<file path="src/rtl/ram_mc_pkg.sv">
// Shared types and width helper for the multi-channel word RAM.
// Imported by the arbiter and by the ram_mc top.
package ram_mc_pkg;

    typedef enum logic {
        OP_READ  = 1'b0,
        OP_WRITE = 1'b1
    } op_e;

    typedef enum logic {
        ST_CLEAR = 1'b0,
        ST_RUN   = 1'b1
    } state_e;

    // Index width for n items, never narrower than one bit.
    function automatic int width_of(input int n);
        int w;
        w = $clog2(n);
        if (w < 1) begin
            return 1;
        end else begin
            return w;
        end
    endfunction

endpackage

</file>
<file path="src/rtl/rr_arbiter.sv">
// Combinational round-robin arbiter: the search starts at ptr and wraps,
// producing a one-hot-or-zero grant plus the granted index.
module rr_arbiter
    import ram_mc_pkg::*;
#(
    parameter int N  = 2,
    parameter int CW = width_of(N)
) (
    input  logic [N-1:0]  req,
    input  logic [CW-1:0] ptr,
    input  logic          en,
    output logic [N-1:0]  gnt,
    output logic [CW-1:0] gnt_idx,
    output logic          any
);

    int pick_s;

    function automatic int wrap(input int p, input int k);
        return (p + k) % N;
    endfunction

    // First requester at or after the pointer wins; nothing is granted when disabled.
    always_comb begin
        pick_s  = -1;
        gnt     = '0;
        gnt_idx = '0;
        any     = 1'b0;
        for (int k = 0; k < N; k++) begin
            pick_s = ((pick_s < 0) && req[wrap(int'(ptr), k)]) ? wrap(int'(ptr), k) : pick_s;
        end
        if (en && (pick_s >= 0)) begin
            gnt[pick_s] = 1'b1;
            gnt_idx     = CW'(pick_s);
            any         = 1'b1;
        end else begin
            gnt     = '0;
            gnt_idx = '0;
            any     = 1'b0;
        end
    end

endmodule

</file>
<file path="src/rtl/ram_mc.sv">
// Multi-channel word RAM: round-robin arbitrated req/gnt access to one array,
// registered read return, and a self-timed clearing sweep after reset.
module ram_mc
    import ram_mc_pkg::*;
#(
    parameter  int WORD_SIZE   = 27,
    parameter  int WORD_AMOUNT = 37,
    parameter  int CHANNELS    = 2,
    localparam int AW          = width_of(WORD_AMOUNT),
    localparam int CW          = width_of(CHANNELS)
) (
    input  logic                          clk,
    input  logic                          rst,
    input  logic [CHANNELS-1:0]           req,
    input  logic [CHANNELS-1:0]           operation,
    input  logic [CHANNELS*AW-1:0]        address,
    input  logic [CHANNELS*WORD_SIZE-1:0] wdata,
    output logic [CHANNELS-1:0]           gnt,
    output logic [CHANNELS-1:0]           rvalid,
    output logic [CHANNELS*WORD_SIZE-1:0] rdata,
    output logic [CHANNELS-1:0]           oob,
    output logic                          ready
);

    state_e                          state_r;
    logic [AW-1:0]                   clr_cnt_r;
    logic [CW-1:0]                   ptr_r;
    logic                            ready_r;
    logic [CHANNELS-1:0]             rvalid_r;
    logic [CHANNELS-1:0]             oob_r;
    logic [CHANNELS*WORD_SIZE-1:0]   rdata_r;
    logic [WORD_SIZE-1:0]            mem_r [WORD_AMOUNT];

    logic [CHANNELS-1:0]             gnt_s;
    logic [CW-1:0]                   gnt_idx_s;
    logic                            any_s;
    logic [CW-1:0]                   ptr_next_s;
    op_e                             sel_op_s;
    logic [AW-1:0]                   sel_addr_s;
    logic [WORD_SIZE-1:0]            sel_wdata_s;
    logic                            in_range_s;
    logic [WORD_SIZE-1:0]            rd_word_s;
    logic                            mem_we_s;
    logic [AW-1:0]                   mem_waddr_s;
    logic [WORD_SIZE-1:0]            mem_wdata_s;

    rr_arbiter #(
        .N  (CHANNELS),
        .CW (CW)
    ) u_arb (
        .req     (req),
        .ptr     (ptr_r),
        .en      (state_r == ST_RUN),
        .gnt     (gnt_s),
        .gnt_idx (gnt_idx_s),
        .any     (any_s)
    );

    assign gnt    = gnt_s;
    assign rvalid = rvalid_r;
    assign oob    = oob_r;
    assign rdata  = rdata_r;
    assign ready  = ready_r;

    // Route the granted channel's request fields and look up its read word.
    always_comb begin
        sel_op_s    = op_e'(operation[gnt_idx_s]);
        sel_addr_s  = address[int'(gnt_idx_s)*AW +: AW];
        sel_wdata_s = wdata[int'(gnt_idx_s)*WORD_SIZE +: WORD_SIZE];
        // Widened compare so a WORD_AMOUNT equal to 2^AW still works.
        in_range_s  = ({1'b0, sel_addr_s} < (AW+1)'(WORD_AMOUNT));
        if (in_range_s) begin
            rd_word_s = mem_r[sel_addr_s];
        end else begin
            rd_word_s = '0;
        end
    end

    // Next round-robin pointer: one past the granted channel, wrapping.
    always_comb begin
        if (gnt_idx_s == CW'(CHANNELS - 1)) begin
            ptr_next_s = '0;
        end else begin
            ptr_next_s = gnt_idx_s + CW'(1);
        end
    end

    // Single write port shared by the clear sweep and granted in-range writes.
    always_comb begin
        mem_we_s    = 1'b0;
        mem_waddr_s = '0;
        mem_wdata_s = '0;
        if (rst) begin
            mem_we_s = 1'b0;
        end else if (state_r == ST_CLEAR) begin
            mem_we_s    = 1'b1;
            mem_waddr_s = clr_cnt_r;
            mem_wdata_s = '0;
        end else if (any_s && (sel_op_s == OP_WRITE) && in_range_s) begin
            mem_we_s    = 1'b1;
            mem_waddr_s = sel_addr_s;
            mem_wdata_s = sel_wdata_s;
        end else begin
            mem_we_s = 1'b0;
        end
    end

    // Storage array; has no reset of its own, the clear sweep zeroes it.
    always_ff @(posedge clk) begin
        if (mem_we_s) begin
            mem_r[mem_waddr_s] <= mem_wdata_s;
        end
    end

    // Control FSM with registered read return, out-of-range flags and ready.
    always_ff @(posedge clk) begin
        if (rst) begin
            state_r   <= ST_CLEAR;
            clr_cnt_r <= '0;
            ptr_r     <= '0;
            ready_r   <= 1'b0;
            rvalid_r  <= '0;
            oob_r     <= '0;
            rdata_r   <= '0;
        end else begin
            rvalid_r <= '0;
            oob_r    <= '0;
            case (state_r)
                ST_CLEAR: begin
                    clr_cnt_r <= clr_cnt_r + AW'(1);
                    if (clr_cnt_r == AW'(WORD_AMOUNT - 1)) begin
                        state_r <= ST_RUN;
                        ready_r <= 1'b1;
                    end
                end
                ST_RUN: begin
                    if (any_s) begin
                        ptr_r <= ptr_next_s;
                        oob_r[gnt_idx_s] <= ~in_range_s;
                        if (sel_op_s == OP_READ) begin
                            rvalid_r[gnt_idx_s] <= 1'b1;
                            rdata_r[int'(gnt_idx_s)*WORD_SIZE +: WORD_SIZE] <= rd_word_s;
                        end
                    end
                end
                default: begin
                    state_r   <= ST_CLEAR;
                    clr_cnt_r <= '0;
                    ready_r   <= 1'b0;
                end
            endcase
        end
    end

endmodule

</file>
<file path="config.mk">
export PLATFORM = ihp-sg13g2
export DESIGN_NAME = ram_mc
export DESIGN_NICKNAME = d
export VERILOG_FILES = /design/src/rtl/ram_mc_pkg.sv /design/src/rtl/rr_arbiter.sv /design/src/rtl/ram_mc.sv
export SDC_FILE = /design/constraint.sdc
export NUM_CORES = 1
export LEC_CHECK = 0
export ABC_AREA = 0
export BUFFER_PORTS_ARGS = -buffer_cell sg13g2_buf_1
export CORE_UTILIZATION = 60
export CTS_BUF_LIST = sg13g2_buf_2
export DETAILED_ROUTE_END_ITERATION = 10
export GPL_ROUTABILITY_DRIVEN = 0
export PLACE_DENSITY = 0.8
export SLEW_MARGIN = 40
export SYNTH_ARGS = -nofsm -noshare
export SYNTH_HDL_FRONTEND = slang
export SYNTH_HIERARCHICAL = 1
export SYNTH_SLANG_ARGS = --single-unit
</file>
<file path="constraint.sdc">
create_clock -name clk -period 3 [get_ports clk]
set_clock_uncertainty 0.05 [all_clocks]
set_input_delay 0.6 -clock clk [delete_from_list [all_inputs] [get_ports clk]]
set_output_delay 0.6 -clock clk [all_outputs]
set_load 0.05 [all_outputs]
</file>
==> results.txt, run 1 <==
Status - finished, violations left
Failing checks - fanout limit
Leakage - 3740 nW
Number of cells on the worst reg-to-reg path - 14
Core Region - 0.159 sq mm
PD cells - 238 mW/mm^2
Area grow syn2layout - 14.4%
Detailed router's first-iteration violation count - 2,540
CP startpoint - ptr_r
Yosys Warn Count - 4
Routed WL - 211,000 microns
Most frequent cells in the layout - mux2_1 (1,315), dfrbpq_1 (1,066), tiehi (1,066)
Worst Path Required - 3.59 ns
Yosys cell types - 42
Seq cells post-synth - 1,066
Hold Fails Final Rpt - 0
Beginning of the worst hold path - operation[0]
Maximum vdd drop - 3710 uV
Total number of vias - 35,900
Max-fanout violation count - 1
Drt pass-1 iters - 5
Share of cells above drive strength 1 - 12.8%
Peak Freq - 378 MHz
Die height - 435 microns
Post-Syn Area per Cell - 24.3 sq um
Sw frac - 16.6%
Post-Synthesis Cells - 3,967
Pin count of the biggest net entering global routing - 17
Wire per inst - 35.7 microns
Metal3 Resource Use GR - 23.9%
Sequential share of power - 72.9%
Part of the power in combinational logic - 4.2%
Reg-to-reg endpoint - rdata[32]
H-tree levels - 6
Post-route total power - 0.0262 W
Crit Path Category - register to register
Slew @ Worst Pin - 0.492 ns
Clock Sinks - 1,066
Max cap viols - 0
Net switching power - 0.00436 W
Slew headroom - 80.4%
Deepest clock path buffer count - 4
Post-DP HPWL - 162,000 microns
Antenna violations before repair - 0
Register area share after synthesis - 54.3%
Max FO, Critical Path - 8
RSZ-0062 raised after global routing - false
Clock power share - 23.0%
Vias/cell - 6.08
Num CTS Buffers - 322
GR Layer Usage Metal4 - 0.826%
Main synth FF type - dfrbpq_1
IO Count - 133
Final #Nets - 5,864
DIE AREA - 0.190 sq mm
Initial Utilization - 60.6%
CTS tree - built
CP arrival - 3.24 ns
Fin crit period - 2.65 ns
Root buffer cell - buf_2
Metal2 Usage GRT - 32.1%
Reg2reg start - ptr_r
DIE WIDTH - 435 microns
Drt drc - 0
Clk slew on worst S/H paths - 0.06 ns
Setup crit end kind - register
Internal power - 0.0218 W
Flop2flop setup slack - 0.35 ns
Worst Setup EP - rdata[32]
Most used routing layer in global routing - Metal2
Congestion Overflow GR - 0
Number of global-route vias before repair - 37,300
CP Launch Type - register
Post-synthesis cell area - 0.0962 sq mm
Port buffer count - 132
First-pass GRT wire length - 303,000 microns
Worst-Skew Late Latency - 0.81 ns
# Taps - 0
# setup viols final - 0
Most common cell after layout, fill and taps aside - mux2_1
Final period utilization - 88.3%
# rows - 105
Diode count - 0
Antenna Nets Post-Route - 0
GRT Total Usage - 14.0%
Setup TNS after final layout - 0 ns
Postcts setup bufs - 0
Pins Over Slew Limit - 0
Min-delay worst type - input pin to register
-- per-stage QoR --
step / std cells / area (sq um) / setup slack [ns] / hold WS (ns) / util, %
floorplan: 5032 / 104000 / 0.549 / 0.237 / -
global placement: 5461 / 106000 / -0.0194 / 0.245 / 67.1
detailed placement: 5465 / 106000 / -0.0316 / 0.249 / 67.1
CTS: 5903 / 110000 / 0.443 / 0.0105 / 69.4
global route: 5906 / 110000 / 0.254 / 0.0165 / 69.4
finish: 5906 / 110000 / 0.351 / 0.195 / 69.4
-- critical path, stage by stage (launching register included) --
cell and delay (ns):
dfrbpq_1 0.21, inv_1 0.04, a21oi_1 0.13, buf_8 0.13, buf_2 0.10, buf_1 0.14
mux2_1 0.34, buf_1 0.18, nand2b_1 0.14, nor2_1 0.11, a22oi_1 0.19, nand3_1 0.15
nor3_1 0.37, buf_2 0.18, o21ai_1 0.06
-- power groups by stage --
stage	clock (W)	combinational, W	sequential [W]
2_1_floorplan	0	0.000734	0.0194
6_report	0.00602	0.00109	0.0191
3_3_place_gp	0	0.00103	0.0194
4_1_cts	0.00586	0.00104	0.0191
3_5_place_dp	0	0.00104	0.0194
5_1_grt	0.00654	0.00116	0.0191
-- state kept, by name (all words and copies together) (netlist names) --
signal     count
mem_r        999
rdata         54
clr_cnt_r      6
oob            2
rvalid         2
ptr_r          1
ready          1
state_r        1
-- cells by family after synthesis --
logic type	share of synthesized area [%]
DFF	54.3
AOI/OAI and AO/OA	4.56
xor gates and xnor gates	0.0754
and+or+nand+nor	5.67
buffers and inverters	7.74
muxes	27.7
other	0.00754
-- area by class of cell --
| type | instances | area (sq um) |
|---|---|---|
| clock buffer | 337 | 3060 |
| clock inverter | 101 | 564 |
| sequential | 1066 | 52200 |
| tie | 1066 | 7740 |
| inverter | 32 | 176 |
| multi-input combinational | 2430 | 36500 |
| timing repair buffer | 874 | 9810 |
| fill | 6803 | 48600 |
-- cell usage after synthesis (all sizes together) (24+ instances only) --
cell type,n,area share (%)
buf,438,7.6
and2,47,0.45
a22oi,160,1.8
nor4,31,0.36
nand2,112,0.86
dfrbpq,1066,54
inv,32,0.18
nand2b,43,0.41
or2,24,0.23
o21ai,96,0.91
mux4,72,2.9
mux2,1316,25
nor2,177,1.4
a21oi,113,1.1
a221oi,37,0.56
nor3,41,0.48
nand3,65,0.61
nor2b,26,0.26
-- per-layer routing --
layer   wire length (microns)  share of wire (%)
Metal2                 101000                 48
Metal3                  99000                 47
Metal4                  10100                4.8
Metal5                    367               0.17
-- worst min-delay path by stage --
| stage | slack [ns] | cells after the start | endpoint |
|---|---|---|---|
| 2_1_floorplan | 0.24 | 2 | clr_cnt_r[0] |
| 3_3_place_gp | 0.25 | 2 | ready |
| 3_5_place_dp | 0.25 | 2 | ready |
| 4_1_cts | 0.01 | 2 | ptr_r |
| 5_1_grt | 0.02 | 3 | rvalid[1] |
| 6_report | 0.19 | 4 | rdata[4] |
-- what timing repair did --
action | 4_1_cts | 5_1_grt
hold buffers | 0 | 3
hold endpoints to repair | 0 | 3
resized for setup | 0 | 0
No activity file was read; power rests on OpenSTA's default activity.
==> inputs of run 2 (changes only) <==
--- a/config.mk
+++ b/config.mk
@@ -12,6 +12,7 @@
 export DETAILED_ROUTE_END_ITERATION = 10
 export GPL_ROUTABILITY_DRIVEN = 0
 export PLACE_DENSITY = 0.8
+export REMOVE_ABC_BUFFERS = 1
 export SLEW_MARGIN = 40
 export SYNTH_ARGS = -nofsm -noshare
 export SYNTH_HDL_FRONTEND = slang
==> results.txt, run 2 (synthesis results as in run 1) <==
Area grow syn2layout - 15.3%
Antenna Nets Post-Route - 0
Diode count - 0
CP Launch Type - register
Initial Utilization - 60.6%
Pin count of the biggest net entering global routing - 17
First-pass GRT wire length - 309,000 microns
Cells along the critical path - inv_1 > a21oi_1 > buf_8 > buf_4 > mux2_1 > buf_8 > buf_8 > buf_1 > buf_1 > mux2_1 > a22oi_1 > a21o_1 > nand4_1 > a221oi_1 > o21ai_1
# rows - 105
# setup viols final - 0
IO Count - 133
DIE AREA - 0.190 sq mm
Clock Sinks - 1,066
CP dominant cell by count - buf_8
Max cap viols - 0
Congestion Overflow GR - 0
Routed WL - 217,000 microns
Postcts setup bufs - 0
GRT Total Usage - 14.4%
H-tree levels - 6
Hold Slack - 0.158 ns
Slowest cell delay on critical path - 0.28 ns
Maximum vdd drop - 5130 uV
Metal2 wire length - 106,000 microns
Buf/Inv on CP - 7
Status - finished, violations left
Pins Over Slew Limit - 0
Vias/cell - 6.18
Worst path top cell family by delay - buffers and inverters
Setup WS pre-CTS - -0.287 ns
Die height - 435 microns
Deepest clock path buffer count - 4
CP arrival - 3.37 ns
Placed Cells - 5,454
Most frequent cells in the layout - mux2_1 (1,315), dfrbpq_1 (1,066), tiehi (1,066)
PD cells - 237 mW/mm^2
Wire per inst - 36.7 microns
Top reg by flops - mem_r
Total number of vias - 36,500
Max-fanout violation count - 1
FILL cells - 6,832
Clk slew on worst S/H paths - 0.06 ns
Most common cell after layout, fill and taps aside - mux2_1
Hold Fails Final Rpt - 0
Slew headroom - 74.8%
CTS tree - built
Final #Nets - 5,857
Fin crit period - 2.75 ns
Metal3 wire length - 98,900 microns
Critical path's slowest cell - buf_1
Core Region - 0.159 sq mm
Num CTS Buffers - 327
Failing checks - fanout limit
Final core utilization - 69.9%
Post-DP HPWL - 166,000 microns
Post-route total power - 0.0263 W
Worst Path Required - 3.62 ns
Worst-Skew Late Latency - 0.86 ns
Leakage - 3700 nW
Setup crit end kind - register
Port buffer count - 132
Slew @ Worst Pin - 0.631 ns
Antenna violations before repair - 2
DIE WIDTH - 435 microns
Detailed router's first-iteration violation count - 2,641
# Taps - 0
Drt pass-1 iters - 5
Max reg flops - 999
Share of cells above drive strength 1 - 13.4%
Root buffer cell - buf_2
RSZ-0062 raised after global routing - false
Setup slack after layout - 0.250 ns
DR WL Metal4 - 11,200 microns
Crit Path Category - register to register
Number of global-route vias before repair - 37,400
Min-delay worst type - input pin to register
Peak Freq - 364 MHz
Final Non-Filler Cells - 5,912
Max FO, Critical Path - 8
Drt drc - 0
Final period utilization - 91.7%
[run 2: cell types whose count changed in the layout (fill, tap and decap cells not counted), sizes merged]
cell	before	now
dlygate4sd3	3	2
buf	1208	1197
inv	133	151
[run 2: final cells by class]
cell class | count | area [sq um] | share of cell area, %
clock buffer | 337 | 3060 | 2.76
clock inverter | 119 | 671 | 0.605
inverter | 32 | 176 | 0.159
multi-input combinational | 2430 | 36500 | 32.9
sequential | 1066 | 52200 | 47.1
tie | 1066 | 7740 | 6.98
timing repair buffer | 862 | 10500 | 9.46
[run 2: repair_timing]
item                                    in CTS  in global routing
hold buffers                                 0                  2
hold endpoints to repair                     0                  2
resized for setup                            0                  2
endpoints found under the setup margin       0                  3
[run 2: worst paths after layout]
check	startpoint	endpoint	slack (ns)	cells after the start
worst max-delay path	ptr_r	rdata[2]	0.25	15
worst min-delay path	wdata[4]	mem_r[34][4]	0.16	5
worst max register to register	ptr_r	rdata[2]	0.25	15
worst min register to register	mem_r[13][1]	mem_r[13][1]	0.27	1
[run 2: power breakdown]
group	internal [W]	total (W)	switching [W]
combinational	0.000414	0.00106	0.000645
clock	0.00234	0.00611	0.00376
sequential	0.0191	0.0191	0.00000629
[run 2: routing by layer]
layer	GRT usage, %	part of all wire, %
Metal4	0.855	5.2
Metal5	0.0197	0.21
Metal2	33.7	49
Metal3	24.0	46
[run 2: metrics by stage]
stage	cell area [sq um]	TNS, ns
after floorplan	96700	-6266.77
after global placement	107000	-0.0106
after detailed placement	107000	-2.29
after CTS	111000	0
after global routing	111000	0
final	111000	0
[run 2: tightest hold or removal path, cell delays in order]
cell	delay (ns)
buf_1	0.06
a21oi_1	0.07
nor2_1	0.05
buf_8	0.09
mux2_1	0.11
==> inputs of run 3 (changes only) <==
==> constraint.sdc (replaced) <==
create_clock -name clk -period 3 [get_ports clk]
set_clock_uncertainty 0.05 [all_clocks]
set_input_delay 0.3 -clock clk [delete_from_list [all_inputs] [get_ports clk]]
set_output_delay 0.3 -clock clk [all_outputs]
set_load 0.05 [all_outputs]
==> results.txt, run 3 (synthesis results as in run 1) <==
Vias/cell - 6.19
H-tree levels - 6
Antenna Nets Post-Route - 0
Min-delay worst type - input pin to register
Root buffer cell - buf_2
Share of cells above drive strength 1 - 10.5%
Antenna violations before repair - 2
CP arrival - 3.53 ns
Max-fanout violation count - 1
Hold Slack - 0.125 ns
Post-DP HPWL - 161,000 microns
Slew @ Worst Pin - 0.523 ns
# setup viols final - 0
Reg2reg start - state_r
Final #Nets - 5,848
Maximum vdd drop - 4820 uV
Status - finished, violations left
# Taps - 0
DIE AREA - 0.190 sq mm
Drt drc - 0
PD cells - 242 mW/mm^2
Pin count of the biggest net entering global routing - 17
Deepest clock path buffer count - 4
Drt pass-1 iters - 5
Peak Freq - 338 MHz
Post-route total power - 0.0263 W
Top reg by flops - mem_r
Detailed router's first-iteration violation count - 2,526
Most common cell after layout, fill and taps aside - mux2_1
Clk slew on worst S/H paths - 0.06 ns
Port buffer count - 132
CTS tree - built
DR WL Metal4 - 11,400 microns
Total number of vias - 36,500
Congestion Overflow GR - 0
Wire per inst - 36.3 microns
GRT Total Usage - 14.2%
Final period utilization - 98.5%
Clock Sinks - 1,066
CP Launch Type - register
First-pass GRT wire length - 306,000 microns
Area grow syn2layout - 12.7%
Metal2 wire length - 104,000 microns
Max FO, Critical Path - 7
# rows - 105
Failing checks - fanout limit
DIE WIDTH - 435 microns
CP startpoint - state_r
Leakage - 3790 nW
Most frequent cells in the layout - mux2_1 (1,315), dfrbpq_1 (1,066), tiehi (1,066)
Fin crit period - 2.96 ns
Die height - 435 microns
Num CTS Buffers - 327
Max cap viols - 0
Routed WL - 214,000 microns
Worst Path Required - 3.57 ns
Pins Over Slew Limit - 0
Final Non-Filler Cells - 5,897
Slew headroom - 79.1%
Number of global-route vias before repair - 37,200
Max reg flops - 999
Initial Utilization - 60.6%
Beginning of the worst hold path - req[0]
Placed Cells - 5,379
IO Count - 133
Top sig layer - Metal5
Worst-Skew Late Latency - 0.82 ns
Core Region - 0.159 sq mm
Metal3 wire length - 97,100 microns
Hold Fails Final Rpt - 0
Crit Path Category - register to register
Setup crit end kind - register
## run 3: changes by cell type in the layout (fill, tap and decap cells not counted), sizes merged
cell / delta
buf: -67
dlygate4sd3: +58
antennanp: +2
inv: -8
## run 3: worst paths after layout
check,to,slack [ns],cells after the start
min,ptr_r,0.13,6
max reg2reg,mem_r[27][25],0.04,13
min reg2reg,mem_r[21][21],0.27,1
max,mem_r[27][25],0.04,13
## run 3: what timing repair did
action / 4_1_cts / 5_1_grt
endpoints found under the hold margin: 224 / 70
endpoints found under the setup margin: 0 / 82
hold buffers: 50 / 10
setup buffers: 0 / 8
gates resized for setup: 0 / 8
## run 3: layer usage
metal / track usage, % / vias to the layer above
Metal4: 0.954 / 70
Metal1: - / 17800
Metal2: 33.2 / 17300
Metal3: 23.5 / 1316
Metal5: 0.168 / -
## run 3: area by class of cell
cell class,count,area (sq um)
diodes,2,10.9
clock buffers,337,3060
clock inverters,111,628
fillers,6934,50300
inverters,32,176
multi-input cells,2430,36500
flip-flops and latches,1066,52200
tie cells,1066,7740
repair buffers,853,8060
## run 3: metrics by stage
step           cell area (sq um)  TNS (ns)  setup WS [ns]  util [%]
2_1_floorplan              96700  -5949.81          -6.27         -
3_3_place_gp              104000  -0.00612       -0.00433      65.3
3_5_place_dp              104000         0         0.0225      65.3
4_1_cts                   108000         0          0.140      68.1
5_1_grt                   108000  -0.00234       -0.00234      68.3
6_report                  108000         0         0.0442      68.3
## run 3: worst max-delay path, cell delays in order (launching register included)
cell and delay [ns]:
dfrbpq_1 0.24, nand2_1 0.07, a21oi_1 0.17, buf_4 0.19, buf_2 0.13, buf_1 0.16, nor2b_2 0.18, a22oi_1 0.18
o21ai_1 0.26, nand3_1 0.18, nor2_2 0.11, nand2b_1 0.39, buf_1 0.28, mux2_1 0.18
## run 3: where the power goes
| part | internal, W | total, W | switching, W |
|---|---|---|---|
| sequential | 0.0191 | 0.0191 | 0.00000521 |
| clock | 0.00233 | 0.00609 | 0.00376 |
| combinational | 0.000419 | 0.00106 | 0.000644 |
| total | 0.0218 | 0.0263 | 0.00441 |
